File: src/rtl/uart_pkg.sv
// Shared constants and divisor types for the UART rate generator.
package uart_pkg;

   localparam int unsigned DIV_W_DEFAULT  = 16;
   localparam int unsigned FRAC_W_DEFAULT = 4;
   localparam int unsigned OSR_DEFAULT    = 16;
   localparam int unsigned DEF_INT        = 27;
   localparam int unsigned DEF_FRAC       = 2;

   typedef logic [DIV_W_DEFAULT-1:0]  div_int_t;
   typedef logic [FRAC_W_DEFAULT-1:0] div_frac_t;

endpackage

File: src/rtl/uart_frac_prescaler.sv
// Fractional prescaler: counts div_int (+1 on accumulator carry) cycles per os_tick.
module uart_frac_prescaler #(
   parameter int unsigned DIV_W   = 16,
   parameter int unsigned FRAC_W  = 4,
   parameter int unsigned RST_CNT = 26
) (
   input  logic              clk_in,
   input  logic              rst,
   input  logic              en,
   input  logic              load,
   input  logic [DIV_W-1:0]  div_int,
   input  logic [FRAC_W-1:0] div_frac,
   output logic              os_tick
);

   logic [DIV_W-1:0]  cnt;
   logic [DIV_W-1:0]  cnt_nxt;
   logic [FRAC_W-1:0] acc;
   logic [FRAC_W-1:0] acc_nxt;
   logic [FRAC_W:0]   sum;

   assign os_tick = en && (cnt == '0);

   // div_int is already clamped to >= 1 by the caller, so div_int-1 never wraps
   always_comb begin
      sum     = {1'b0, acc} + {1'b0, div_frac};
      cnt_nxt = cnt;
      acc_nxt = acc;
      if (load || !en) begin
         cnt_nxt = div_int - DIV_W'(1);
         acc_nxt = '0;
      end else if (os_tick) begin
         cnt_nxt = div_int - DIV_W'(1) + DIV_W'(sum[FRAC_W]);
         acc_nxt = sum[FRAC_W-1:0];
      end else begin
         cnt_nxt = cnt - DIV_W'(1);
      end
   end

   always_ff @(posedge clk_in) begin
      if (rst) begin
         cnt <= DIV_W'(RST_CNT);
         acc <= '0;
      end else begin
         cnt <= cnt_nxt;
         acc <= acc_nxt;
      end
   end

endmodule

File: src/rtl/uart_baud_gen.sv
// UART rate generator: programmable fractional divisor producing os_tick/bit_tick strobes.
module uart_baud_gen #(
   parameter int unsigned DIV_W    = uart_pkg::DIV_W_DEFAULT,
   parameter int unsigned FRAC_W   = uart_pkg::FRAC_W_DEFAULT,
   parameter int unsigned OSR      = uart_pkg::OSR_DEFAULT,
   parameter int unsigned DEF_INT  = uart_pkg::DEF_INT,
   parameter int unsigned DEF_FRAC = uart_pkg::DEF_FRAC
) (
   input  logic                    clk_in,
   input  logic                    rst,
   input  logic                    en,
   input  logic [DIV_W-1:0]        cfg_div_int,
   input  logic [FRAC_W-1:0]       cfg_div_frac,
   input  logic                    cfg_wr,
   output logic                    cfg_ack,
   output logic                    cfg_pend,
   output logic                    os_tick,
   output logic                    bit_tick,
   output logic [$clog2(OSR)-1:0]  os_phase
);

   localparam int unsigned PH_W    = $clog2(OSR);
   localparam int unsigned RST_CNT = (DEF_INT == 0) ? 0 : DEF_INT - 1;

   logic [DIV_W-1:0]  act_int;
   logic [DIV_W-1:0]  act_int_nxt;
   logic [FRAC_W-1:0] act_frac;
   logic [FRAC_W-1:0] act_frac_nxt;
   logic [DIV_W-1:0]  shd_int;
   logic [DIV_W-1:0]  shd_int_nxt;
   logic [FRAC_W-1:0] shd_frac;
   logic [FRAC_W-1:0] shd_frac_nxt;
   logic              pend_nxt;
   logic [PH_W-1:0]   phase_nxt;
   logic              apply_c;
   logic [DIV_W-1:0]  ld_int;

   assign bit_tick = os_tick && (os_phase == PH_W'(OSR - 1));
   assign cfg_ack  = apply_c && !rst;

   uart_frac_prescaler #(
      .DIV_W   (DIV_W),
      .FRAC_W  (FRAC_W),
      .RST_CNT (RST_CNT)
   ) u_presc (
      .clk_in   (clk_in),
      .rst      (rst),
      .en       (en),
      .load     (apply_c),
      .div_int  (ld_int),
      .div_frac (act_frac),
      .os_tick  (os_tick)
   );

   // Divisor changes only at a bit boundary or while idle, so no bit mixes divisors
   always_comb begin
      apply_c      = cfg_pend && (bit_tick || !en);
      ld_int       = apply_c ? shd_int : act_int;
      if (ld_int == '0) ld_int = DIV_W'(1);
      act_int_nxt  = act_int;
      act_frac_nxt = act_frac;
      shd_int_nxt  = shd_int;
      shd_frac_nxt = shd_frac;
      phase_nxt    = os_phase;
      pend_nxt     = cfg_wr || (cfg_pend && !apply_c);
      if (apply_c) begin
         act_int_nxt  = shd_int;
         act_frac_nxt = shd_frac;
      end
      if (cfg_wr) begin
         shd_int_nxt  = cfg_div_int;
         shd_frac_nxt = cfg_div_frac;
      end
      if (apply_c || !en) begin
         phase_nxt = '0;
      end else if (os_tick) begin
         phase_nxt = os_phase + PH_W'(1);
      end
   end

   always_ff @(posedge clk_in) begin
      if (rst) begin
         act_int  <= DIV_W'(DEF_INT);
         act_frac <= FRAC_W'(DEF_FRAC);
         shd_int  <= DIV_W'(DEF_INT);
         shd_frac <= FRAC_W'(DEF_FRAC);
         cfg_pend <= 1'b0;
         os_phase <= '0;
      end else begin
         act_int  <= act_int_nxt;
         act_frac <= act_frac_nxt;
         shd_int  <= shd_int_nxt;
         shd_frac <= shd_frac_nxt;
         cfg_pend <= pend_nxt;
         os_phase <= phase_nxt;
      end
   end

endmodule
File: config.mk
export PLATFORM = asap7
export DESIGN_NAME = uart_baud_gen
export DESIGN_NICKNAME = d
export VERILOG_FILES = /design/src/rtl/uart_pkg.sv /design/src/rtl/uart_frac_prescaler.sv /design/src/rtl/uart_baud_gen.sv
export SDC_FILE = /design/constraint.sdc
export NUM_CORES = 1
export LEC_CHECK = 0
export ABC_AREA = 0
export BUFFER_PORTS_ARGS = -buffer_cell BUFx2_ASAP7_75t_R
export CORE_ASPECT_RATIO = 1.4
export CORE_UTILIZATION = 41
export CORNER = BC
export CTS_BUF_LIST = BUFx2_ASAP7_75t_R
export DETAILED_ROUTE_END_ITERATION = 10
export GPL_TIMING_DRIVEN = 0
export PLACE_DENSITY = 0.71
export SLEW_MARGIN = 10
export SYNTH_ARGS = -nofsm -noshare
export SYNTH_HDL_FRONTEND = slang
export SYNTH_SLANG_ARGS = --single-unit
File: constraint.sdc
# times in ps, capacitances in fF
create_clock -name clk_in -period 350 [get_ports clk_in]
set_input_delay 0 -clock clk_in [delete_from_list [all_inputs] [get_ports clk_in]]
set_output_delay 0 -clock clk_in [all_outputs]
set_load 2 [all_outputs]
==> impl_results.md, run 1 <==
- Most frequent cell after synthesis: DFFHQNx1
- Largest net degree at the start of global routing: 11
- Commonest cells in the netlist: DFFHQNx1, NAND2x1, AO21x1, AND3x1, OA211x2
- Mapped cell area: 60.3 µm²
- Die Area: between 200 and 250 µm²
- Hpwl dp: approximately 1000 µm
- Gr usage total: roughly 8.6%
- Largest area contributor in the netlist: DFFHQNx1
- Startpoint types: register
- Warning count from the yosys run: 1
- Slowest CP cell: DFFHQNx1
- Worst stage delay on the critical path: between 40 and 50 ps
- Htree depth: 3
- Sink Count: 65
- P per Cell Area: 8210 nW/µm²
- Reg-to-Reg Start: u_presc.cnt[1]
- Final worst slack: -16.0 ps
- # DRC: 0
- Critical Path Sink Type: register
- CP Launch Point: u_presc.cnt[1]
- Port buffer count: 29
- Max Clock Skew: 4.16 ps
- Initial DRC Count: roughly 110
- Worst r2r path cells: 13
- Hold Crit Class: input pin to register
- I/O pins: 32
- Clk buf depth: 2
- Top cell type's share of synthesized area: around a third
- Filler cells: 739
- DR WL/cell: 1.94 µm
- M3 wire length: 814 µm
- Violated checks: negative setup slack
- Initial Utilization: 42.1%
- Syn Inst Count: 488
- Row count: 52
- First-pass DRT Iterations: 5
- Critical path class: register to register
- Inserted Clock Buffers: 9
- Synth top area cells: DFFHQNx1, NAND2x1, AO21x1
- Fraction of the mapped netlist area in compound gates: 25.4%
- End of the critical path: u_presc.cnt[11]
- Setup slack, reg-to-reg: -16 ps
- Final Slew Violations: 0
- Post-layout util: 51.7%
- Ys async rst share: 0%
- GR Overflow Total: 0
- M4 wire len: around 80 µm
- Synth Flop Type: DFFHQNx1
- Global-route wire length before repair: 2190 µm
- Gpl congestion: 0.567
- Clock Tree Root: BUFx2
- Area Growth Syn to Fin: 22.9%
- Sequential fraction of the synthesis area: 31.4%
- Vias: 5061
- Mapped Nets: 515
- Crit. path cell count: 13
- Highest metal used: M5
- Post-synthesis average cell area: ~0.12 µm²
- Fin area: 74.1 µm²
- Worst Tran Pin Value: ~65 ps
- CORE AREA: 143 µm²
- Crit-path max FO: 6
- #FFs+latches synth: 65
- Reg clk slew, reported paths: 26 ps
- Nets: 646
- Critical R2R Capture: u_presc.cnt[11]
- Vias/cell: 6.96
- CTS tree: built
- Total Power: 0.000609 W
- Die Wd: about 12 µm
- Worst-Skew Late Latency: 46 ps
- Share of cells above drive strength 1: 45.3%
- Placed Area: 65.6 µm²
- Worst path arrival time: 412 ps
- Setup-failing EPs final: 8
- Leak: 48.8 nW
- Max Fclk: 2730 MHz
- Synth cell types: 37
- WL final: 1410 µm
- CP Cell Sequence: AND4x2, AND3x4, AOI21x1, BUFx6f, OR3x2, AND2x2, OR5x1, BUFx3, AO21x1, AO222x2, OR4x1, AND3x1, OR4x1
- Vias in the first global route: about 4800
- Worst Path Buf+Inv: 2
- XOR/XNOR share of the synthesized area: 4.26%
- RSZ-0062 raised after global routing: yes
- Max Cap Viol: 0
- Max_slew headroom: around 80%
- CP required: 396 ps
- Final Hold Viols: 0
- VDD IR max: ~2.8 mV
- M2 wire length: 456 µm
- Status: finished, violations left
- Largest family of logic cells by synthesized area: simple AND/OR/NAND/NOR gates
- Final min period: 366 ps
- Simple logic cell fraction of the synthesized area: 32.3%
- Diode count: 0
- Worst path most repeated cell: OR4x1
- Post-synthesis adder-cell area fraction: 1.02%
- Top Family by Delay on Critical Path: simple AND/OR/NAND/NOR gates
- ANT nets after route: 0
- Period utilization: 105%
- Die Y: 16.3 µm
logic make-up (layout without fill, tap and decap cells):
group                    count (synthesis)  count (layout)
AO/OA/AOI/OAI                          141             141
XOR/XNOR                                16              16
adder cells (fa/ha/maj)                  3               3
buffers and inverters                   54             189
flip-flops                              65              65
AND/OR/NAND/NOR                        209             209
stage by stage:
stage / std cells / worst slack, ps / hold WS, ps / TNS (ps)
3_3_place_gp: 621 / -42.0 / 22.1 / -277
5_1_grt: 727 / -24.1 / 0.216 / -166
3_5_place_dp: 621 / -44.0 / 22.2 / -296
6_report: 727 / -16.0 / 1.75 / -95.2
4_1_cts: 714 / -18.3 / 0.195 / -107
2_1_floorplan: 488 / -16.7 / 10.7 / -73.9
cell type report:
class	count	area, µm²	area share (%)
buffer	27	2.26	3.05
clock buffer	9	0.656	0.885
clock inverter	6	0.365	0.492
inverter	27	1.20	1.61
multi-input combinational	369	38.4	51.9
sequential	65	19.0	25.6
tap	104	3.03	4.09
timing repair buffer	120	9.19	12.4
registers in the layout, indices dropped and copies added (netlist names):
register,count
shd_frac,4
u_presc.cnt,16
shd_int,16
act_frac,4
act_int,16
cfg_pend,1
os_phase,4
u_presc.acc,4
worst min-delay path by stage:
stage / start / end / cells past startpoint
floorplan: cfg_div_frac[0] / shd_frac[0] / 1
global placement: cfg_div_int[12] / shd_int[12] / 2
detailed placement: cfg_div_int[2] / shd_int[2] / 2
CTS: en / u_presc.acc[0] / 4
global route: rst / u_presc.cnt[15] / 5
finish: rst / u_presc.cnt[15] / 5
per-layer routing:
metal	global-route usage, %	vias to the layer above
M1	-	1993
M2	15.4	2747
M3	20.7	271
M4	1.32	50
M5	3.59	0
M6	0	0
M7	0	-
cell usage in the layout, fill, tap and decap left out, drive strengths merged, types with 2 or more instances in the layout:
cell and n:
OA211 28, AND3 37, BUF 156, AO32 4
NAND3 3, AND2 25, AOI211 2, OR2 17
AND4 15, OR5 4, NAND2 62, DFFHQN 65
NOR2 16, AO22 3, AOI21 14, OR3 18
XOR2 3, AO221 2, FA 3, AND5 5
OAI21 8, INV 33, NOR3 2, OR4 5
AOI22 7, OA21 13, AO21 57, XNOR2 13
report_power, final:
part	total [W]	switching, W	internal (W)
combinational	0.000158	0.0000747	0.0000832
clock	0.000143	0.000103	0.0000403
sequential	0.000307	0.0000127	0.000295
total	0.000609	0.000190	0.000418
tightest hold or removal path, cell delays in order:
cell     delay, ps
BUFx2           10
BUFx2           17
AOI21x1          9
OA21x2          12
AO21x1          12
timing repair:
| item | 4_1_cts | 5_1_grt |
|---|---|---|
| setup buffers | 15 | 11 |
| setup endpoints to repair | 11 | 10 |
| pin swaps | 20 | 16 |
| hold buffers | 63 | 2 |
| endpoints found under the hold margin | 34 | 2 |
| resized for setup | 6 | 8 |
(Power assumes the default switching activity.)
==> run 2: changes to the inputs <==
Settings changed: SKIP_CTS_REPAIR_TIMING set to 1.
==> impl_results.md, run 2 (synthesized netlist as in run 1, its figures left out) <==
- Status: finished, violations left
- Violated checks: negative setup slack
- Most frequent cells in the layout: BUFx2, DFFHQNx1, NAND2x1, AO21x1, AND3x1
- Global-route wire length before repair: between 2000 and 2500 µm
- Leak: 48.7 nW
- Final Slew Violations: 0
- Initial Utilization: about 42%
- # DRC: 0
- Sink Count: 65
- Htree depth: 3
- Clock Tree Root: BUFx2
- Port buffer count: 29
- Max Cap Viol: 0
- Comb power frac: approximately 25%
- Final non-filler cell total: 724
- Hpwl dp: 1040 µm
- Max Clock Skew: 4.27 ps
- Crit-path max FO: 7
- CP Launch Point: u_presc.cnt[1]
- CP required: 388 ps
- Max Fclk: 2650 MHz
- Hold path start: rst
- Setup TNS: -192 ps
- I/O pins: 32
- Largest net degree at the start of global routing: 11
- Minimum hold slack: 2.05 ps
- Setup-failing EPs final: 10
- Final min period: 378 ps
- Diode count: 0
- Seq. cell area: approximately 19 µm²
- VDD IR max: roughly 2.8 mV
- Fin area: 73.7 µm²
- Vias: 4970
- Clk network pwr share: 23.7%
- P per Cell Area: between 8000 and 9000 nW/µm²
- Switch share: between 30% and 40%
- Vias in the first global route: 4321
- Placed Area: 65.6 µm²
- Int Pwr: 0.000415 W
- Worst Tran Pin Value: about 64 ps
- Reg-to-Reg Start: u_presc.cnt[1]
- Filler cells: 747
- Share of cells above drive strength 1: 44.2%
- Worst path arrival time: 416 ps
- Critical Path Sink Type: register
- Top flop regs: act_int: 16 flops, shd_int: 16 flops, u_presc.cnt: 16 flops
- Dpl ws: -44.0 ps
- Multi-input logic area: 38.2 µm²
- DR WL/cell: 1.91 µm
- Inserted Clock Buffers: 9
- Final Hold Viols: 0
- ANT nets after route: 0
- Gr usage total: 7.93%
- Period utilization: 108%
- CTS tree: built
- Hold Crit Class: input pin to register
- Initial DRC Count: between 100 and 150
- Gpl congestion: 0.567
- GR Overflow Total: 0
- Die Y: around 16 µm
- Startpoint types: register
- Row count: 52
- Worst-Skew Late Latency: ~47 ps
- Vias/cell: roughly 6.9
- Final worst slack: -27.6 ps
- CORE AREA: 143 µm²
- Nets: 643
- First-pass DRT Iterations: 4
- Part of the power in registers: about 50%
- Die Wd: around 12 µm
- Reg clk slew, reported paths: 25 ps
- Clk buf depth: 2
- Net Switching: 0.000189 W
- Die Area: 200 µm²
- RSZ-0062 raised after global routing: yes
- Area Growth Syn to Fin: 22.3%
- Max_slew headroom: 79.9%
- WL final: 1380 µm
- Critical path class: register to register
- Cells after DPL: 621
- Most common cell after layout, fill and taps aside: BUFx2
==> run 2: power groups by stage <==
stage / combinational (W) / sequential, W / clock (W)
after floorplan: 0.000111 / 0.000317 / 0
after global placement: 0.000127 / 0.000318 / 0
after detailed placement: 0.000128 / 0.000319 / 0
after CTS: 0.000129 / 0.000308 / 0.000144
after global routing: 0.000158 / 0.000309 / 0.000152
final: 0.000153 / 0.000308 / 0.000143
==> run 2: cell type report <==
type | instances | share of cell area (%)
timing repair buffer | 117 | 12.2
clock inverter | 6 | 0.494
buffer | 27 | 3.14
tap | 104 | 4.11
sequential | 65 | 25.7
clock buffer | 9 | 0.890
inverter | 27 | 1.64
multi-input combinational | 369 | 51.8
==> run 2: per-stage QoR <==
stage                     total power [W]  utilization (%)
final                            0.000604             51.5
after detailed placement         0.000447             45.8
after CTS                        0.000581             46.5
after global routing             0.000619             51.5
after global placement           0.000446             45.8
after floorplan                  0.000428                -
==> run 2: per-layer routing <==
layer	global-route usage [%]	wire length (µm)	up-vias
M5	3.53	53	0
M2	14.7	448	2681
M1	-	-	1987
M6	0	0	0
M7	0	0	-
M3	18.5	800	256
M4	1.35	77	46
==> run 2: worst max-delay path: stages (launching register included) <==
cell and delay (ps):
DFFHQNx1 49, AND4x2 36, AND3x4 27, AOI21x1 14, BUFx6f 18, OR3x1 27
AND2x2 19, OR5x1 41, BUFx6f 18, AO21x1 18, AO222x2 34, OR3x2 30
NAND3x1 10, AND4x1 23
==> run 2: final timing paths <==
check | cells after the start | slack [ps] | to
worst max register to register | 13 | -28 | u_presc.cnt[13]
worst max-delay path | 13 | -28 | u_presc.cnt[13]
worst min-delay path | 5 | 2 | u_presc.cnt[15]
worst min register to register | 1 | 44 | os_phase[3]
==> run 3: changes to the inputs <==
Settings changed: ABC_AREA 0 to 1, CORE_ASPECT_RATIO 1.4 to 0.6, CTS_CLUSTER_DIAMETER set to 50.
==> impl_results.md, run 3 <==
- Status: finished, violations left
- Violated checks: negative setup slack
- Final worst slack: -61.7 ps
- Critical path class: register to register
- WHS Path Cells: 5
- Final Hold Viols: 0
- Max Fclk: 2430 MHz
- Switch share: 34.4%
- Final Slew Violations: 0
- Cells after DPL: between 600 and 700
- #FFs+latches synth: 65
- Synth top area cells: DFFHQNx1, NAND2x1, OAI21x1
- Reg clk slew, reported paths: 25 ps
- Initial Utilization: 42.4%
- CP required: 388 ps
- Most frequent cell after synthesis: NAND2x1
- Commonest cells in the netlist: NAND2x1, DFFHQNx1, NOR2x1, INVx1, OAI21x1
- Critical R2R Capture: u_presc.cnt[14]
- Setup TNS: -696 ps
- Die Y: about 12 µm
- Vias: ~5400
- Hold Crit Class: input pin to register
- Sequential fraction of the synthesis area: roughly 30%
- Die Area: 214 µm²
- ANT nets after route: 0
- Mapped cell area: 65.0 µm²
- Post-synthesis average cell area: around 0.12 µm²
- Startpoint types: register
- Critical Path Sink Type: register
- Reg-to-Reg Start: u_presc.cnt[6]
- WL final: 1560 µm
- Sink Count: 65
- End of the critical path: u_presc.cnt[14]
- Most common cell after layout, fill and taps aside: BUFx2
- Crit-path max FO: 6
- Filler cells: 769
- Final non-filler cell total: 810
- Clk buf depth: 2
- Row count: 35
- Worst stage delay on the critical path: roughly 47 ps
- Synth cell types: 31
- Clk network pwr share: 22.6%
- Hpwl dp: 1120 µm
- Part of the power in registers: between 40% and 50%
- First-pass DRT Iterations: 4
- Largest net degree at the start of global routing: 12
- GR Overflow Total: 0
- Area Growth Syn to Fin: 29.5%
- Worst path most repeated cell: NAND2x1
- Worst-Skew Late Latency: 48 ps
- Setup slack, reg-to-reg: -62 ps
- Htree depth: 3
- Ys async rst share: 0%
- CORE AREA: 153 µm²
- CTS tree: built
- Port buffer count: 30
- Minimum hold slack: 1.71 ps
- Comb power frac: between 30 and 40%
- Vias in the first global route: 4416
- CP Launch Point: u_presc.cnt[6]
- Nets: 762
- I/O pins: 32
- Diode count: 0
- Inserted Clock Buffers: 9
- Synth Flop Type: DFFHQNx1
- Setup-failing EPs final: 15
- CP Cell Sequence: NAND2x1, NOR2x2, NAND2x2, NOR2x2, NAND3x1, AOI21x1, BUFx6f, NAND2x1, NAND2x1, NAND2x1, NOR2x1, NAND2x1, OAI21x1, NOR2x1, NAND2x1, XOR2x2, NOR2x1, NAND2x1, NOR2x1, AOI21x1, NAND2x1, AOI21x1
- Gpl congestion: 0.584
- Worst path arrival time: 450 ps
- # DRC: 0
- Period utilization: 118%
- Syn Inst Count: 549
- Clock Tree Root: BUFx2
- Die Wd: around 18 µm
- Initial DRC Count: 85
- Max_slew headroom: approximately four fifths
- Worst r2r path cells: 22
- Warning count from the yosys run: 1
- Mapped Nets: 576
- Share of cells above drive strength 1: 46.8%
- DR WL/cell: ~1.9 µm
- Vias/cell: 6.68
- VDD IR max: 3.61 mV
- Most frequent cells in the layout: BUFx2, DFFHQNx1, NAND2x1, INVx1
- Max Clock Skew: 4.34 ps
- Int Pwr: 0.000439 W
- Top cell type's share of synthesized area: roughly 30%
- RSZ-0062 raised after global routing: yes
- Max Cap Viol: 0
- Top flop regs: act_int: 16 flops, shd_int: 16 flops, u_presc.cnt: 16 flops
- Gr usage total: 8.07%
- Total Power: 0.000668 W
- Largest area contributor in the netlist: DFFHQNx1
- Leak: roughly 57 nW
- Slowest CP cell: DFFHQNx1
- Worst Tran Pin Value: 60.7 ps
- P per Cell Area: just under 8000 nW/µm²
- Global-route wire length before repair: 2210 µm
- Final min period: 412 ps
- Net Switching: 0.000229 W
-- run 3: routing by layer --
| layer | track usage [%] | vias up | part of all wire [%] | wire length (µm) |
|---|---|---|---|---|
| M7 | 0.0548 | - | 0.064 | 1 |
| M6 | 0.142 | 2 | 0.13 | 2 |
| M5 | 1.49 | 3 | 1.7 | 26 |
| M4 | 3.11 | 30 | 12 | 186 |
| M3 | 13.5 | 328 | 43 | 675 |
| M2 | 21.3 | 2897 | 43 | 666 |
| M1 | - | 2150 | - | - |
-- run 3: cell type report --
class | count | area [µm²] | share of cell area [%]
inverters | 63 | 2.80 | 3.33
plain buffers | 23 | 1.98 | 2.36
flip-flops and latches | 65 | 19.0 | 22.5
multi-input cells | 398 | 43.0 | 51.1
clock inverters | 7 | 0.452 | 0.537
well taps | 70 | 2.04 | 2.43
repair buffers | 175 | 14.3 | 16.9
clock buffers | 9 | 0.656 | 0.780
-- run 3: worst min-delay path by stage --
stage,start,end,slack (ps)
CTS,cfg_div_int[0],shd_int[0],-38
global placement,cfg_div_int[4],shd_int[4],16
finish,cfg_div_frac[3],shd_frac[3],2
floorplan,cfg_div_frac[1],shd_frac[1],3
global route,cfg_div_frac[3],shd_frac[3],-1
detailed placement,cfg_div_int[3],shd_int[3],17
-- run 3: logic make-up (layout without fill, tap and decap cells) --
family | Yosys count | in the layout | synth area share [%]
and+or+nand+nor | 201 | 201 | 28.9
AOI/OAI and AO/OA | 174 | 174 | 28.9
buffers and inverters | 86 | 277 | 7.13
DFF | 65 | 65 | 29.2
xor gates and xnor gates | 20 | 20 | 4.96
adders and majority gates | 3 | 3 | 0.942
-- run 3: stage by stage --
| step | cell area (µm²) | util (%) | setup slack (ps) |
|---|---|---|---|
| global placement | 69.5 | 45.4 | -100 |
| CTS | 70.6 | 46.1 | -107 |
| global route | 84.1 | 55.0 | -76.1 |
| detailed placement | 69.5 | 45.4 | -106 |
| finish | 84.1 | 55.0 | -61.7 |
| floorplan | 65.3 | - | -51.8 |
-- run 3: power by group through the flow --
stage	sequential [W]	combinational, W	clock (W)
floorplan	0.000318	0.000139	0
global route	0.000309	0.000216	0.000160
detailed placement	0.000319	0.000160	0
finish	0.000308	0.000209	0.000151
CTS	0.000308	0.000160	0.000151
global placement	0.000319	0.000158	0
-- run 3: critical path, delay by kind of cell (launching register included) --
kind            cells  cell delay [ps]
compound gates      4               63
xor+xnor            1               30
buf+inv             1               24
flops               1               47
simple gates       16              229
